`src/rtl/gpr_wb_arbiter_if.sv`:
```
// Result-producer / GPR write-port bundle for gpr_wb_arbiter.
// The fwd_* lookup signals exist only when GPR_WB_FWD_EN is defined.
interface gpr_wb_arbiter_if #(
  parameter int NUM_SRC = 3,
  parameter int DATA_W  = 32,
  parameter int ADDR_W  = 5,
  parameter int SRC_W   = (NUM_SRC > 1) ? $clog2(NUM_SRC) : 1
);
  logic [NUM_SRC-1:0]        src_valid;
  logic [NUM_SRC-1:0]        src_ready;
  logic [NUM_SRC*ADDR_W-1:0] src_addr;
  logic [NUM_SRC*DATA_W-1:0] src_data;
  logic                      wr_en;
  logic [ADDR_W-1:0]         wr_addr;
  logic [DATA_W-1:0]         wr_data;
  logic [SRC_W-1:0]          wr_src;
  logic                      busy;
`ifdef GPR_WB_FWD_EN
  logic [ADDR_W-1:0]         fwd_addr;
  logic                      fwd_hit;
  logic [DATA_W-1:0]         fwd_data;

  modport slave (
    input  src_valid, src_addr, src_data, fwd_addr,
    output src_ready, wr_en, wr_addr, wr_data, wr_src, busy, fwd_hit, fwd_data
  );
  modport master (
    output src_valid, src_addr, src_data, fwd_addr,
    input  src_ready, wr_en, wr_addr, wr_data, wr_src, busy, fwd_hit, fwd_data
  );
`else
  modport slave (
    input  src_valid, src_addr, src_data,
    output src_ready, wr_en, wr_addr, wr_data, wr_src, busy
  );
  modport master (
    output src_valid, src_addr, src_data,
    input  src_ready, wr_en, wr_addr, wr_data, wr_src, busy
  );
`endif
endinterface

```
`src/rtl/gpr_wb_arbiter.sv`:
```
// GPR write-back arbiter: per-source one-entry skid buffers, aged priority grant, registered write port.
// Optional GPR_WB_FWD_EN adds a combinational forwarding lookup over buffers and the write port.

// One holding buffer plus its starvation age counter.
module gpr_wb_slot #(
  parameter int DATA_W = 32,
  parameter int ADDR_W = 5
) (
  input  logic              clk,
  input  logic              reset,
  input  logic              ld,
  input  logic              gnt,
  input  logic [ADDR_W-1:0] ld_addr,
  input  logic [DATA_W-1:0] ld_data,
  output logic              full,
  output logic [3:0]        age,
  output logic [ADDR_W-1:0] addr,
  output logic [DATA_W-1:0] data
);
  logic              full_q, full_d;
  logic [3:0]        age_q, age_d;
  logic [ADDR_W-1:0] addr_q, addr_d;
  logic [DATA_W-1:0] data_q, data_d;

  // A load wins over a same-cycle grant: that is the skid reload.
  always_comb begin
    full_d = full_q;
    age_d  = age_q;
    addr_d = addr_q;
    data_d = data_q;
    if (ld) begin
      full_d = 1'b1;
      age_d  = '0;
      addr_d = ld_addr;
      data_d = ld_data;
    end else if (gnt || !full_q) begin
      full_d = 1'b0;
      age_d  = '0;
    end else if (age_q != 4'hF) begin
      age_d = age_q + 4'd1;
    end
  end

  always_ff @(posedge clk) begin
    if (reset) begin
      full_q <= 1'b0;
      age_q  <= '0;
      addr_q <= '0;
      data_q <= '0;
    end else begin
      full_q <= full_d;
      age_q  <= age_d;
      addr_q <= addr_d;
      data_q <= data_d;
    end
  end

  assign full = full_q;
  assign age  = age_q;
  assign addr = addr_q;
  assign data = data_q;
endmodule

module gpr_wb_arbiter #(
  parameter int NUM_SRC      = 3,
  parameter int DATA_W       = 32,
  parameter int ADDR_W       = 5,
  parameter int STARVE_LIMIT = 4
) (
  input  logic             clk,
  input  logic             reset,
  gpr_wb_arbiter_if.slave  bus
);
  localparam int         SRC_W = (NUM_SRC > 1) ? $clog2(NUM_SRC) : 1;
  localparam logic [3:0] LIMIT = 4'(STARVE_LIMIT);

  logic [NUM_SRC-1:0]             full, gnt, rdy, acc;
  logic [NUM_SRC-1:0][3:0]        age;
  logic [NUM_SRC-1:0][ADDR_W-1:0] buf_addr;
  logic [NUM_SRC-1:0][DATA_W-1:0] buf_data;

  assign rdy = ~full | gnt;
  assign acc = bus.src_valid & rdy;

  for (genvar i = 0; i < NUM_SRC; i++) begin : g_src
    gpr_wb_slot #(.DATA_W(DATA_W), .ADDR_W(ADDR_W)) u_slot (
      .clk     (clk),
      .reset   (reset),
      .ld      (acc[i]),
      .gnt     (gnt[i]),
      .ld_addr (bus.src_addr[i*ADDR_W +: ADDR_W]),
      .ld_data (bus.src_data[i*DATA_W +: DATA_W]),
      .full    (full[i]),
      .age     (age[i]),
      .addr    (buf_addr[i]),
      .data    (buf_data[i])
    );
  end

  // Starved entries form an upper priority tier; fixed index order within each tier.
  always_comb begin
    logic found;
    gnt   = '0;
    found = 1'b0;
    for (int i = 0; i < NUM_SRC; i++) begin
      if (!found && full[i] && age[i] >= LIMIT) begin
        gnt[i] = 1'b1;
        found  = 1'b1;
      end
    end
    for (int i = 0; i < NUM_SRC; i++) begin
      if (!found && full[i]) begin
        gnt[i] = 1'b1;
        found  = 1'b1;
      end
    end
  end

  logic              wr_en_q, wr_en_d;
  logic [ADDR_W-1:0] wr_addr_q, wr_addr_d;
  logic [DATA_W-1:0] wr_data_q, wr_data_d;
  logic [SRC_W-1:0]  wr_src_q, wr_src_d;

  always_comb begin
    wr_en_d   = |gnt;
    wr_addr_d = wr_addr_q;
    wr_data_d = wr_data_q;
    wr_src_d  = wr_src_q;
    for (int i = 0; i < NUM_SRC; i++) begin
      if (gnt[i]) begin
        wr_addr_d = buf_addr[i];
        wr_data_d = buf_data[i];
        wr_src_d  = SRC_W'(i);
      end
    end
  end

  always_ff @(posedge clk) begin
    if (reset) begin
      wr_en_q   <= 1'b0;
      wr_addr_q <= '0;
      wr_data_q <= '0;
      wr_src_q  <= '0;
    end else begin
      wr_en_q   <= wr_en_d;
      wr_addr_q <= wr_addr_d;
      wr_data_q <= wr_data_d;
      wr_src_q  <= wr_src_d;
    end
  end

  assign bus.src_ready = rdy;
  assign bus.busy      = |full;
  assign bus.wr_en     = wr_en_q;
  assign bus.wr_addr   = wr_addr_q;
  assign bus.wr_data   = wr_data_q;
  assign bus.wr_src    = wr_src_q;

`ifdef GPR_WB_FWD_EN
  logic              fwd_hit_c;
  logic [DATA_W-1:0] fwd_data_c;

  // Buffers are scanned last so they override a write-port match.
  always_comb begin
    fwd_hit_c  = 1'b0;
    fwd_data_c = '0;
    if (wr_en_q && wr_addr_q == bus.fwd_addr) begin
      fwd_hit_c  = 1'b1;
      fwd_data_c = wr_data_q;
    end
    for (int i = NUM_SRC - 1; i >= 0; i--) begin
      if (full[i] && buf_addr[i] == bus.fwd_addr) begin
        fwd_hit_c  = 1'b1;
        fwd_data_c = buf_data[i];
      end
    end
  end

  assign bus.fwd_hit  = fwd_hit_c;
  assign bus.fwd_data = fwd_data_c;
`endif
endmodule

```
`src/flat_wrapper.sv`:
```
// flat-port wrapper written by rule: the top's interface ports become plain ports
module gpr_wb_arbiter_flat 
#(
  parameter int NUM_SRC      = 3,
  parameter int DATA_W       = 32,
  parameter int ADDR_W       = 5,
  parameter int STARVE_LIMIT = 4
)
  (clk, reset, bus_src_valid, bus_src_addr, bus_src_data, bus_src_ready, bus_wr_en, bus_wr_addr, bus_wr_data, bus_wr_src, bus_busy);
  gpr_wb_arbiter_if #(.NUM_SRC(NUM_SRC), .DATA_W(DATA_W), .ADDR_W(ADDR_W)) bus_i ();
  input  logic clk;
  input  logic reset;
  input wire logic [$bits(bus_i.src_valid)-1:0] bus_src_valid;
  input wire logic [$bits(bus_i.src_addr)-1:0] bus_src_addr;
  input wire logic [$bits(bus_i.src_data)-1:0] bus_src_data;
  output wire logic [$bits(bus_i.src_ready)-1:0] bus_src_ready;
  output wire logic [$bits(bus_i.wr_en)-1:0] bus_wr_en;
  output wire logic [$bits(bus_i.wr_addr)-1:0] bus_wr_addr;
  output wire logic [$bits(bus_i.wr_data)-1:0] bus_wr_data;
  output wire logic [$bits(bus_i.wr_src)-1:0] bus_wr_src;
  output wire logic [$bits(bus_i.busy)-1:0] bus_busy;
  assign bus_i.src_valid = bus_src_valid;
  assign bus_i.src_addr = bus_src_addr;
  assign bus_i.src_data = bus_src_data;
  assign bus_src_ready = bus_i.src_ready;
  assign bus_wr_en = bus_i.wr_en;
  assign bus_wr_addr = bus_i.wr_addr;
  assign bus_wr_data = bus_i.wr_data;
  assign bus_wr_src = bus_i.wr_src;
  assign bus_busy = bus_i.busy;
  gpr_wb_arbiter #(.NUM_SRC(NUM_SRC), .DATA_W(DATA_W), .ADDR_W(ADDR_W), .STARVE_LIMIT(STARVE_LIMIT)) u_core (.clk(clk), .reset(reset), .bus(bus_i));
endmodule
```
`config.mk`:
```
export PLATFORM = asap7
export DESIGN_NAME = gpr_wb_arbiter_flat
export DESIGN_NICKNAME = d
export VERILOG_FILES = /design/src/rtl/gpr_wb_arbiter_if.sv /design/src/rtl/gpr_wb_arbiter.sv /design/src/flat_wrapper.sv
export SDC_FILE = /design/constraint.sdc
export NUM_CORES = 1
export LEC_CHECK = 0
export ABC_CLOCK_PERIOD_IN_PS = 420
export BUFFER_PORTS_ARGS = -buffer_cell BUFx2_ASAP7_75t_R
export CORE_ASPECT_RATIO = 0.8
export CORE_UTILIZATION = 25
export CORNER = TC
export DETAILED_ROUTE_END_ITERATION = 10
export GPL_TIMING_DRIVEN = 0
export PLACE_DENSITY = 0.5
export SLEW_MARGIN = 20
export SYNTH_ARGS = -nofsm -noshare
export SYNTH_HDL_FRONTEND = slang
export SYNTH_SLANG_ARGS = --single-unit
```
`constraint.sdc`:
```
# times in ps, capacitances in fF
create_clock -name clk -period 420 [get_ports clk]
set_clock_uncertainty 10 [all_clocks]
set_input_delay 21 -clock clk [delete_from_list [all_inputs] [get_ports clk]]
set_output_delay 21 -clock clk [all_outputs]
set_load 1 [all_outputs]
```
==> summary.md, run 1 <==
| Metric | Value |
|---|---|
| Max Slew Vio Count | `0` |
| Die Ht | `21.0 um` |
| Worst setup margin | `48.5 ps` |
| Seq/Total Area, Yosys | `42.7%` |
| Clock Tree Root | `BUFx8` |
| Post-route clock period utilization | `88.5%` |
| Setup CP Type | `reg2out` |
| Worst EP arrival | `341 ps` |
| Fmax | `2690 MHz` |
| Clock share of power | `39.6%` |
| CTS Sinks | `166` |
| Fillers | `2305` |
| Final count of negative-setup-slack endpoints | `0` |
| Comb power frac | `20.5%` |
| Yosys Warn Count | `1` |
| Wire per inst | `2.46 um` |
| Worst-skew pair later-pin latency | `82 ps` |
| Initial Util | `25.2%` |
| Residual DRC | `0` |
| Leading cell type in the layout, fill and taps excluded | `BUFx2` |
| Core ar. | `449 sq um` |
| FF+latch area | `48.4 sq um` |
| Status | `completed` |
| Clock Path Buffers | `2` |
| Commonest cells after routing, fill and taps aside | `BUFx2 (556), DFFHQNx1 (166), OA211x2 (115)` |
| Synth Register Bits | `166` |
| Area Overhead vs Synth | `43.0%` |
| Vias post-DR | `10.5k` |
| Layout Utilization | `36.1%` |
| Worst setup EP type | `primary output` |
| Die width | `25.8 um` |
| Max_cap viols | `0` |
| CTS Buf Count | `17` |
| Distinct cell type count after synthesis | `27` |
| Worst IR Drop VDD | `3.61 mV` |
| First DRT Iteration DRCs | `206` |
| Share of layout cells above drive strength 1 | `60.9%` |
| Syn Area/Cell | `0.139 sq um` |
| Dpl hpwl | `2590 um` |
| Worst-Margin Slew | `74.4 ps` |
| Placed Instances | `1113` |
| R2r setup slk | `63 ps` |
| Int Pwr | `0.000974 W` |
| Minimum clock period | `372 ps` |
| Startpoint Class | `flop` |
| CTS resizes | `0` |
| Net Sw Power | `0.000385 W` |
| Nets | `1449` |
| Clock slew at reported path FFs | `14 ps` |
| Max-slew headroom | `76.8%` |
| Via/cell ratio | `7.03` |
| Largest net degree at the start of global routing | `18` |
| Critical Path RT | `389 ps` |
| Synthesized Nets | `931` |
| Buffers on Ports | `158` |
| Die area | `543 sq um` |
| All-Layer GR Usage | `8.03%` |
| Finished Layout Cells | `1486` |
| Max H-tree Level | `4` |
| Congestion Overflow GR | `0` |
| DR pass1 iterations | `4` |
| Final hold vios | `0` |
| Setup bufs post-CTS | `0` |
| Total power draw | `0.00136 W` |
| Sequential Power Share | `39.9%` |
| Post-Syn Area | `113 sq um` |
| Vias in the first global route | `9282` |
| Hold Crit Class | `in2reg` |
| WL final | `3660 um` |
| FP Rows | `70` |
| ANT cells | `0` |
| Hold buffer count at cts | `232` |
| Largest fanout on the critical path | `10` |
| Synth Instances | `815` |
| Unrepaired setup endpoints after global routing | `false` |
| Multi-input combinational cell area | `53.8 sq um` |
| Place WS | `81.3 ps` |
| Global-route wire length before repair | `5260 um` |
| Power Density | `8390 nW/um^2` |
| Routability-driven placement congestion ratio | `0.552` |
| Post-detailed-route count of antenna-violating nets | `0` |
| Static leakage | `142 nW` |
| Setup TNS | `0 ps` |
| Top Ports | `160` |
| Net Sw Frac | `28.3%` |
| CTS tree | `built` |
final timing paths:
path / depth (start not counted) / end / from
max reg2reg: 7 / u_core.g_src[2].u_slot.addr[3] / u_core.g_src[1].u_slot.age[2]
min reg2reg: 2 / u_core.bus.wr_data[31] / u_core.g_src[2].u_slot.data[31]
min: 4 / u_core.g_src[0].u_slot.data[15] / bus_src_data[15]
max: 6 / bus_src_ready[1] / u_core.g_src[2].u_slot.full
state kept, by name, indices dropped and copies added, names as in the netlist:
| register | count |
|---|---|
| u_core.bus.wr_en | 1 |
| u_core.g_src.u_slot.full | 3 |
| u_core.g_src.u_slot.addr | 15 |
| u_core.g_src.u_slot.age | 12 |
| u_core.bus.wr_src | 2 |
| u_core.bus.wr_data | 32 |
| u_core.bus.wr_addr | 5 |
| u_core.g_src.u_slot.data | 96 |
final cells by class:
class                           count  area share [%]
Multi-Input combinational cell    475            33.2
Inverter                           88            2.37
Buffer                             85            4.47
Tap cell                          140            2.52
Clock inverter                     14            1.76
Sequential cell                   166            29.9
Tie cell                            1          0.0270
Clock buffer                       18            3.35
Timing Repair Buffer              499            22.4
stage by stage:
stage | hold WS, ps | instance area, sq um
after floorplan | 19.0 | 113
after global placement | 35.8 | 129
after detailed placement | 35.7 | 129
after CTS | -38.3 | 154
after global routing | 0.177 | 162
final | 2.36 | 162
synth_stat cells (all sizes together):
cell type / instances / area [sq um]
AO211: 1 / 0.233
AND2: 42 / 3.73
INV: 88 / 3.85
AND4: 38 / 3.88
NOR2: 8 / 0.700
AOI221: 37 / 7.55
AOI21: 4 / 0.467
AO21: 86 / 7.57
AO222: 37 / 6.47
OR4: 2 / 0.204
AOI211: 2 / 0.350
NAND2: 83 / 7.38
OAI21: 3 / 0.350
OA21: 3 / 0.306
DFFHQN: 166 / 48.4
AND3: 6 / 0.525
OA211: 115 / 13.4
OR3: 7 / 0.612
TIELO: 1 / 0.0437
BUF: 85 / 7.25
OR2: 1 / 0.0875
power by group through the flow:
stage               Sequential, W  Combinational (W)  Clock [W]
floorplan                0.000553           0.000157          0
global placement         0.000556           0.000216          0
detailed placement       0.000556           0.000217          0
CTS                      0.000543           0.000260   0.000543
global route             0.000544           0.000293   0.000559
finish                   0.000543           0.000278   0.000539
routing by layer:
| layer | wire length [um] | share of wire, % | vias to the layer above | global-route usage, % |
|---|---|---|---|---|
| M7 | 0 | 0 | - | 0 |
| M6 | 2 | 0.055 | 0 | 0 |
| M5 | 89 | 2.4 | 6 | 1.56 |
| M3 | 1630 | 45 | 596 | 14.8 |
| M2 | 1610 | 44 | 5731 | 19.7 |
| M4 | 327 | 8.9 | 117 | 3.14 |
| M1 | - | - | 4001 | - |
logic make-up after synthesis:
| logic type | share of synthesized area, % |
|---|---|
| AO/OA/AOI/OAI | 32.4 |
| AND/OR/NAND/NOR | 15.1 |
| buffers and inverters | 9.79 |
| flip-flops | 42.7 |
| other | 0.0386 |
critical path, stage by stage, from the launching register on:
cell,delay [ps]
DFFHQNx1,75
AO21x2,49
BUFx2,40
AO21x1,27
AO21x1,21
BUFx3,22
BUFx2,21
Power figures use the tool's default switching activity.
==> run 2: changes to the inputs <==
- PLACE_DENSITY: 0.5 -> unset
- PLACE_DENSITY_LB_ADDON: unset -> 0.2
==> run 2 against run 1 <==
Maximum frequency rose by 0.80%. Combinational power barely moved. Die area did not move. Sequential share of layout area barely moved. Power rose by 1.7%. Sequential power barely moved. Clock-buffer cell count rose by 2. Via count fell by 2.3%. Sequential cell count did not move. Routed wire length fell by 1.4%. Non-clock buffer count rose by 1. Design area fell by 0.11%. Critical endpoint is now bus_src_ready[2]. Largest power group is now the clock network.
==> summary.md, run 2 (synthesis results as in run 1) <==
| Metric | Value |
|---|---|
| Clock Tree Root | `BUFx8` |
| Vias post-DR | `10.2k (-2.3%)` |
| Clock share of power | `40.7% (+1.1 points)` |
| CTS Sinks | `166 (unchanged)` |
| Max Slew Vio Count | `0 (unchanged)` |
| Hold Crit Class | `in2reg` |
| First DRT Iteration DRCs | `191 (-7.3%)` |
| Die width | `25.8 um (unchanged)` |
| Worst-Margin Slew | `72.9 ps (-1.52 ps)` |
| Die Ht | `21.0 um (unchanged)` |
| Setup TNS | `0 ps (unchanged)` |
| Top Ports | `160 (unchanged)` |
| Post-route clock period utilization | `87.8% (-0.70 points)` |
| Power Density | `8540 nW/um^2 (+1.8%)` |
| Startpoint Class | `flop` |
| Int Pwr | `0.00101 W (+3.5%)` |
| Placed Instances | `1113 (unchanged)` |
| Fmax | `2710 MHz (+0.80%)` |
| Worst-skew pair later-pin latency | `83 ps (about the same)` |
| Final count of negative-setup-slack endpoints | `0 (unchanged)` |
| Crit-path cells | `AO21x2 -> OA211x2 -> AO21x2 -> BUFx6f -> BUFx2` |
| Clock Path Buffers | `2 (unchanged)` |
| DR pass1 iterations | `4 (unchanged)` |
| Minimum clock period | `369 ps (-2.96 ps)` |
| Clock slew at reported path FFs | `15 ps (about the same)` |
| Worst IR Drop VDD | `3.11 mV (-14%)` |
| Worst setup EP type | `primary output` |
| Max_cap viols | `0 (unchanged)` |
| Comb power frac | `20.0% (-0.5 points)` |
| Net Sw Power | `0.000374 W (-2.7%)` |
| Max H-tree Level | `4 (unchanged)` |
| Global-route wire length before repair | `5230 um (-0.51%)` |
| Largest fanout on the critical path | `10 (unchanged)` |
| Layout Utilization | `36.1% (-0.039 points)` |
| Share of layout cells above drive strength 1 | `61.0% (about the same)` |
| CTS tree | `built` |
| CTS Buf Count | `17 (unchanged)` |
| Slowest CP cell | `DFFHQNx1` |
| Max-slew headroom | `77.2% (+0.47 points)` |
| Crit path largest cell delay | `70 ps (-4 ps)` |
| DP Area | `129 sq um (unchanged)` |
| Net Sw Frac | `27.1% (-1.2 points)` |
| Nets | `1450 (+0.069%)` |
| CTS resizes | `0 (unchanged)` |
| Largest net degree at the start of global routing | `17 (-1)` |
| Place WS | `77.9 ps (-3.42 ps)` |
| Unrepaired setup endpoints after global routing | `false` |
| All-Layer GR Usage | `7.99% (-0.037 points)` |
| Finished Layout Cells | `1487 (+0.067%)` |
| Worst path bufs/invs | `2 (-1)` |
| Sequential Power Share | `39.3% (-0.6 points)` |
| Worst setup margin | `51.4 ps (+2.96 ps)` |
| Post-detailed-route count of antenna-violating nets | `0 (unchanged)` |
| FP Rows | `70 (unchanged)` |
| Static leakage | `142 nW (+0.57%)` |
| Routability-driven placement congestion ratio | `0.546 (-1.0%)` |
| Final hold vios | `0 (unchanged)` |
| Vias in the first global route | `9243 (-0.42%)` |
| ANT cells | `0 (unchanged)` |
| Max reg flops | `96 (unchanged)` |
| Via/cell ratio | `6.87 (-2.4%)` |
| Setup CP Type | `reg2out` |
| Dpl hpwl | `2590 um (about the same)` |
| Initial Util | `25.2% (unchanged)` |
| Commonest cells after routing, fill and taps aside | `BUFx2 (557), DFFHQNx1 (166), OA211x2 (115)` |
| Worst EP arrival | `338 ps (-3 ps)` |
| Critical Path RT | `389 ps (about the same)` |
| Die area | `543 sq um (unchanged)` |
| Cell mode on critical path | `AO21x2` |
| Area Overhead vs Synth | `42.8%` |
| Leading cell type in the layout, fill and taps excluded | `BUFx2` |
| Congestion Overflow GR | `0 (unchanged)` |
| WL final | `3600 um (-1.4%)` |
| Core ar. | `449 sq um (unchanged)` |
| Residual DRC | `0 (unchanged)` |
| Wire per inst | `2.42 um (-1.5%)` |
| Buffers on Ports | `158 (unchanged)` |
| Status | `completed` |
| Worst path top cell family by delay | `compound AO/OA/AOI/OAI gates` |
| Fin area | `162 sq um (-0.11%)` |
run 2: cell count changes in the layout (fill, tap and decap cells not counted), sizes merged:
cell     before  now
BUF         602  605
INV          96   97
CKINVDC       6    3
run 2: final cells by class:
cell class / count / area, sq um
Multi-Input combinational cell: 475 / 53.8
Tie cell: 1 / 0.0437
Clock buffer: 20 / 6.15
Inverter: 88 / 3.85
Fill cell: 2306 / 287
Buffer: 85 / 7.25
Timing Repair Buffer: 500 / 36.5
Sequential cell: 166 / 48.4
Clock inverter: 12 / 1.88
Tap cell: 140 / 4.08
run 2: power by group through the flow:
| stage | sequential (W) | clock, W | combinational, W |
|---|---|---|---|
| after floorplan | 0.000553 | 0 | 0.000157 |
| after global placement | 0.000556 | 0 | 0.000216 |
| after detailed placement | 0.000556 | 0 | 0.000217 |
| after CTS | 0.000543 | 0.000568 | 0.000260 |
| after global routing | 0.000544 | 0.000585 | 0.000293 |
| final | 0.000543 | 0.000563 | 0.000277 |
run 2: worst paths after layout:
kind	from	to	cells after the start	slack, ps
hold reg to reg	u_core.g_src[2].u_slot.data[16]	u_core.bus.wr_data[16]	2	58
setup / recovery	u_core.g_src[1].u_slot.full	bus_src_ready[2]	5	51
hold / removal	bus_src_valid[0]	u_core.g_src[0].u_slot.full	5	4
setup reg to reg	u_core.g_src[1].u_slot.full	u_core.g_src[2].u_slot.data[28]	7	63
run 2: what timing repair did:
item / CTS / global route
setup buffers: 0 / 0
setup endpoints to repair: 0 / 0
hold endpoints to repair: 126 / 37
hold buffers: 232 / 110
run 2: layer usage:
metal  vias to the layer above  part of all wire, %  routed length, um  global-route usage (%)
M1                        4003                    -                  -                       -
M2                        5605                   45               1630                    19.6
M3                         490                   44               1600                    14.8
M4                         112                  7.5                271                    2.90
M5                           0                  2.7                 98                    1.74
M6                           0                    0                  0                       0
M7                           -                    0                  0                       0
run 2: per-stage QoR:
step / hold slack (ps) / power [W]
after floorplan: 19.0 / 0.000710
after global placement: 36.9 / 0.000772
after detailed placement: 36.6 / 0.000773
after CTS: -39.6 / 0.00137
after global routing: 2.15 / 0.00142
final: 3.93 / 0.00138
run 2: worst reg2reg max path: cells and delay by family, from the launching register on:
| kind | cells | stage delay, ps |
|---|---|---|
| compound gates | 4 | 161 |
| buf+inv | 2 | 57 |
| flops | 1 | 70 |
| simple gates | 1 | 44 |
==> run 3: changes to the inputs <==
- BUFFER_PORTS_ARGS: -buffer_cell BUFx2_ASAP7_75t_R -> -buffer_cell BUFx3_ASAP7_75t_R
==> run 3 against run 2 <==
Sequential cell count did not move. Maximum frequency is 0.48% lower. Register-to-register slack got worse by 4 ps. Clock-buffer cell count up 4. Final cell count is the same. Via count up 1.2%. Combinational power rose by 4%. Highest routed layer unchanged.
==> summary.md, run 3 (synthesis results as in run 1) <==
| Metric | Value |
|---|---|
| Setup CP Type | `reg2out` |
| Worst Hold Launch | `bus_src_valid[1]` |
| Minimum clock period | `370 ps (+1.77 ps)` |
| Die width | `25.8 um (unchanged)` |
| Worst-skew pair later-pin latency | `83 ps (about the same)` |
| Worst IR Drop VDD | `3.14 mV (+0.88%)` |
| Initial Util | `25.2% (unchanged)` |
| Layer with the highest usage | `M2` |
| Commonest cells after routing, fill and taps aside | `BUFx2 (401), BUFx3 (173), DFFHQNx1 (166)` |
| Net Sw Frac | `25.4% (-1.7 points)` |
| M4 Track Usage GR | `2.80% (-0.092 points)` |
| Cells on worst reg2reg path | `7 (unchanged)` |
| Crit path largest cell delay | `75 ps (+4 ps)` |
| Critical R2R Capture | `u_core.g_src[2].u_slot.data[29]` |
| Clock share of power | `40.8% (about the same)` |
| Vias post-DR | `10.3k (+1.2%)` |
| Static leakage | `149 nW (+4.7%)` |
| Vias in the first global route | `9266 (+0.25%)` |
| WL final | `3650 um (+1.2%)` |
| FP Rows | `70 (unchanged)` |
| Critical path depth | `6 (+1)` |
| Fmax | `2700 MHz (-0.48%)` |
| Buffers on Ports | `158 (unchanged)` |
| Comb power frac | `20.6% (+0.6 points)` |
| Area Overhead vs Synth | `44.7%` |
| Multi-input combinational cell area | `53.8 sq um (unchanged)` |
| Slowest CP cell | `DFFHQNx1` |
| Die area | `543 sq um (unchanged)` |
| Net Sw Power | `0.000357 W (-4.6%)` |
| Global-route wire length before repair | `5260 um (+0.55%)` |
| Share of layout cells above drive strength 1 | `61.0% (unchanged)` |
| Worst path top cell family by delay | `compound AO/OA/AOI/OAI gates` |
| Hold Crit Class | `in2reg` |
| Largest net degree at the start of global routing | `17 (unchanged)` |
| Post-detailed-route count of antenna-violating nets | `0 (unchanged)` |
| All-Layer GR Usage | `8.06% (+0.067 points)` |
| Routability-driven placement congestion ratio | `0.548 (+0.33%)` |
| Clock Tree Root | `BUFx8` |
| CTS Sinks | `166 (unchanged)` |
| Sequential Power Share | `38.6% (-0.7 points)` |
| M2 Use GR | `19.7% (+0.087 points)` |
| Dpl hpwl | `2600 um (+0.11%)` |
| Nets | `1451 (+0.069%)` |
| Worst setup EP type | `primary output` |
| ANT cells | `0 (unchanged)` |
| R2r setup slk | `59 ps (-4 ps)` |
| Unrepaired setup endpoints after global routing | `false` |
| Status | `completed` |
| Layout Utilization | `36.5% (+0.48 points)` |
| Crit-path cells | `AO21x2 -> BUFx2 -> AO21x1 -> AO21x1 -> BUFx3 -> BUFx3` |
| Setup TNS | `0 ps (unchanged)` |
| Int Pwr | `0.00105 W (+4.1%)` |
| Critical Path RT | `389 ps (about the same)` |
| Congestion Overflow GR | `0 (unchanged)` |
| Power Density | `8570 nW/um^2 (+0.39%)` |
| Max reg flops | `96 (unchanged)` |
| Wire per inst | `2.45 um (+1.2%)` |
| Core ar. | `449 sq um (unchanged)` |
| Max H-tree Level | `4 (unchanged)` |
| Total power draw | `0.00141 W (+1.7%)` |
| CTS tree | `built` |
| Via/cell ratio | `6.95 (+1.2%)` |
| Startpoint Class | `flop` |
| Worst-Margin Slew | `76.1 ps (+3.23 ps)` |
| M3 Resource Use GR | `15.1% (+0.30 points)` |
| Worst reg2reg path startpoint | `u_core.g_src[1].u_slot.age[2]` |
| Worst EP arrival | `339 ps (+2 ps)` |
| Max Slew Vio Count | `0 (unchanged)` |
| Max-slew headroom | `76.2% (-1.0 points)` |
| Worst setup path endpoint | `bus_src_ready[1]` |
| CP Launch Point | `u_core.g_src[2].u_slot.full` |
| Worst path bufs/invs | `3 (+1)` |
| Clock Path Buffers | `2 (unchanged)` |
| Max_cap viols | `0 (unchanged)` |
| Final count of negative-setup-slack endpoints | `0 (unchanged)` |
| Leading cell type in the layout, fill and taps excluded | `BUFx2` |
| Residual DRC | `0 (unchanged)` |
| CTS Buf Count | `17 (unchanged)` |
| Fillers | `2315 (+0.39%)` |
| FF+latch area | `48.4 sq um (unchanged)` |
| DR pass1 iterations | `4 (unchanged)` |
| Setup bufs post-CTS | `0 (unchanged)` |
| First DRT Iteration DRCs | `213 (+12%)` |
| Top Ports | `160 (unchanged)` |
| Largest fanout on the critical path | `10 (unchanged)` |
| Final hold vios | `0 (unchanged)` |
| Post-route clock period utilization | `88.2% (+0.42 points)` |
| Die Ht | `21.0 um (unchanged)` |
| Clock slew at reported path FFs | `14 ps (-2 ps)` |
-- run 3: tightest hold or removal path: cells and delay by family --
family	cells	cell delay [ps]
compound gates	1	11
buf+inv	5	78
-- run 3: how the worst min path moves through the flow --
stage,end,depth (start not counted),slack (ps)
finish,u_core.g_src[1].u_slot.full,6,6
global route,u_core.g_src[2].u_slot.addr[4],4,6
CTS,u_core.g_src[1].u_slot.addr[4],2,-40
detailed placement,u_core.g_src[1].u_slot.full,2,37
global placement,u_core.g_src[1].u_slot.full,2,36
floorplan,u_core.g_src[1].u_slot.full,2,19
-- run 3: layer usage --
| layer | wire (um) | vias up |
|---|---|---|
| M4 | 240 | 115 |
| M7 | 0 | - |
| M2 | 1670 | 5729 |
| M6 | 0 | 0 |
| M1 | - | 4004 |
| M5 | 100 | 0 |
| M3 | 1630 | 487 |
-- run 3: power by group through the flow --
stage | registers [W] | logic [W] | clock network, W
final | 0.000543 | 0.000289 | 0.000574
after global routing | 0.000545 | 0.000305 | 0.000594
after CTS | 0.000544 | 0.000271 | 0.000580
after detailed placement | 0.000556 | 0.000227 | 0
after global placement | 0.000556 | 0.000227 | 0
after floorplan | 0.000553 | 0.000157 | 0
-- run 3: through the flow --
step | instances | hold WS (ps) | worst slack, ps | area (sq um)
after floorplan | 815 | 19.0 | 129 | 113
after global placement | 1113 | 36.1 | 78.9 | 131
after detailed placement | 1113 | 36.6 | 78.5 | 131
after CTS | 1376 | -39.9 | 48.0 | 156
after global routing | 1487 | 5.85 | 41.4 | 164
final | 1487 | 6.01 | 49.7 | 164
-- run 3: repair_timing --
| action | CTS | global route |
|---|---|---|
| hold endpoints to repair | 126 | 38 |
| gates resized for setup | 0 | 0 |
| hold buffers | 232 | 111 |
-- run 3: final cells by class --
cell class	count	area share [%]
Tap cell	140	2.49
Inverter	88	2.35
Multi-Input combinational cell	475	32.8
Buffer	85	4.42
Tie cell	1	0.0267
Timing Repair Buffer	501	23.7
Clock buffer	24	4.26
Clock inverter	7	0.498
Sequential cell	166	29.5
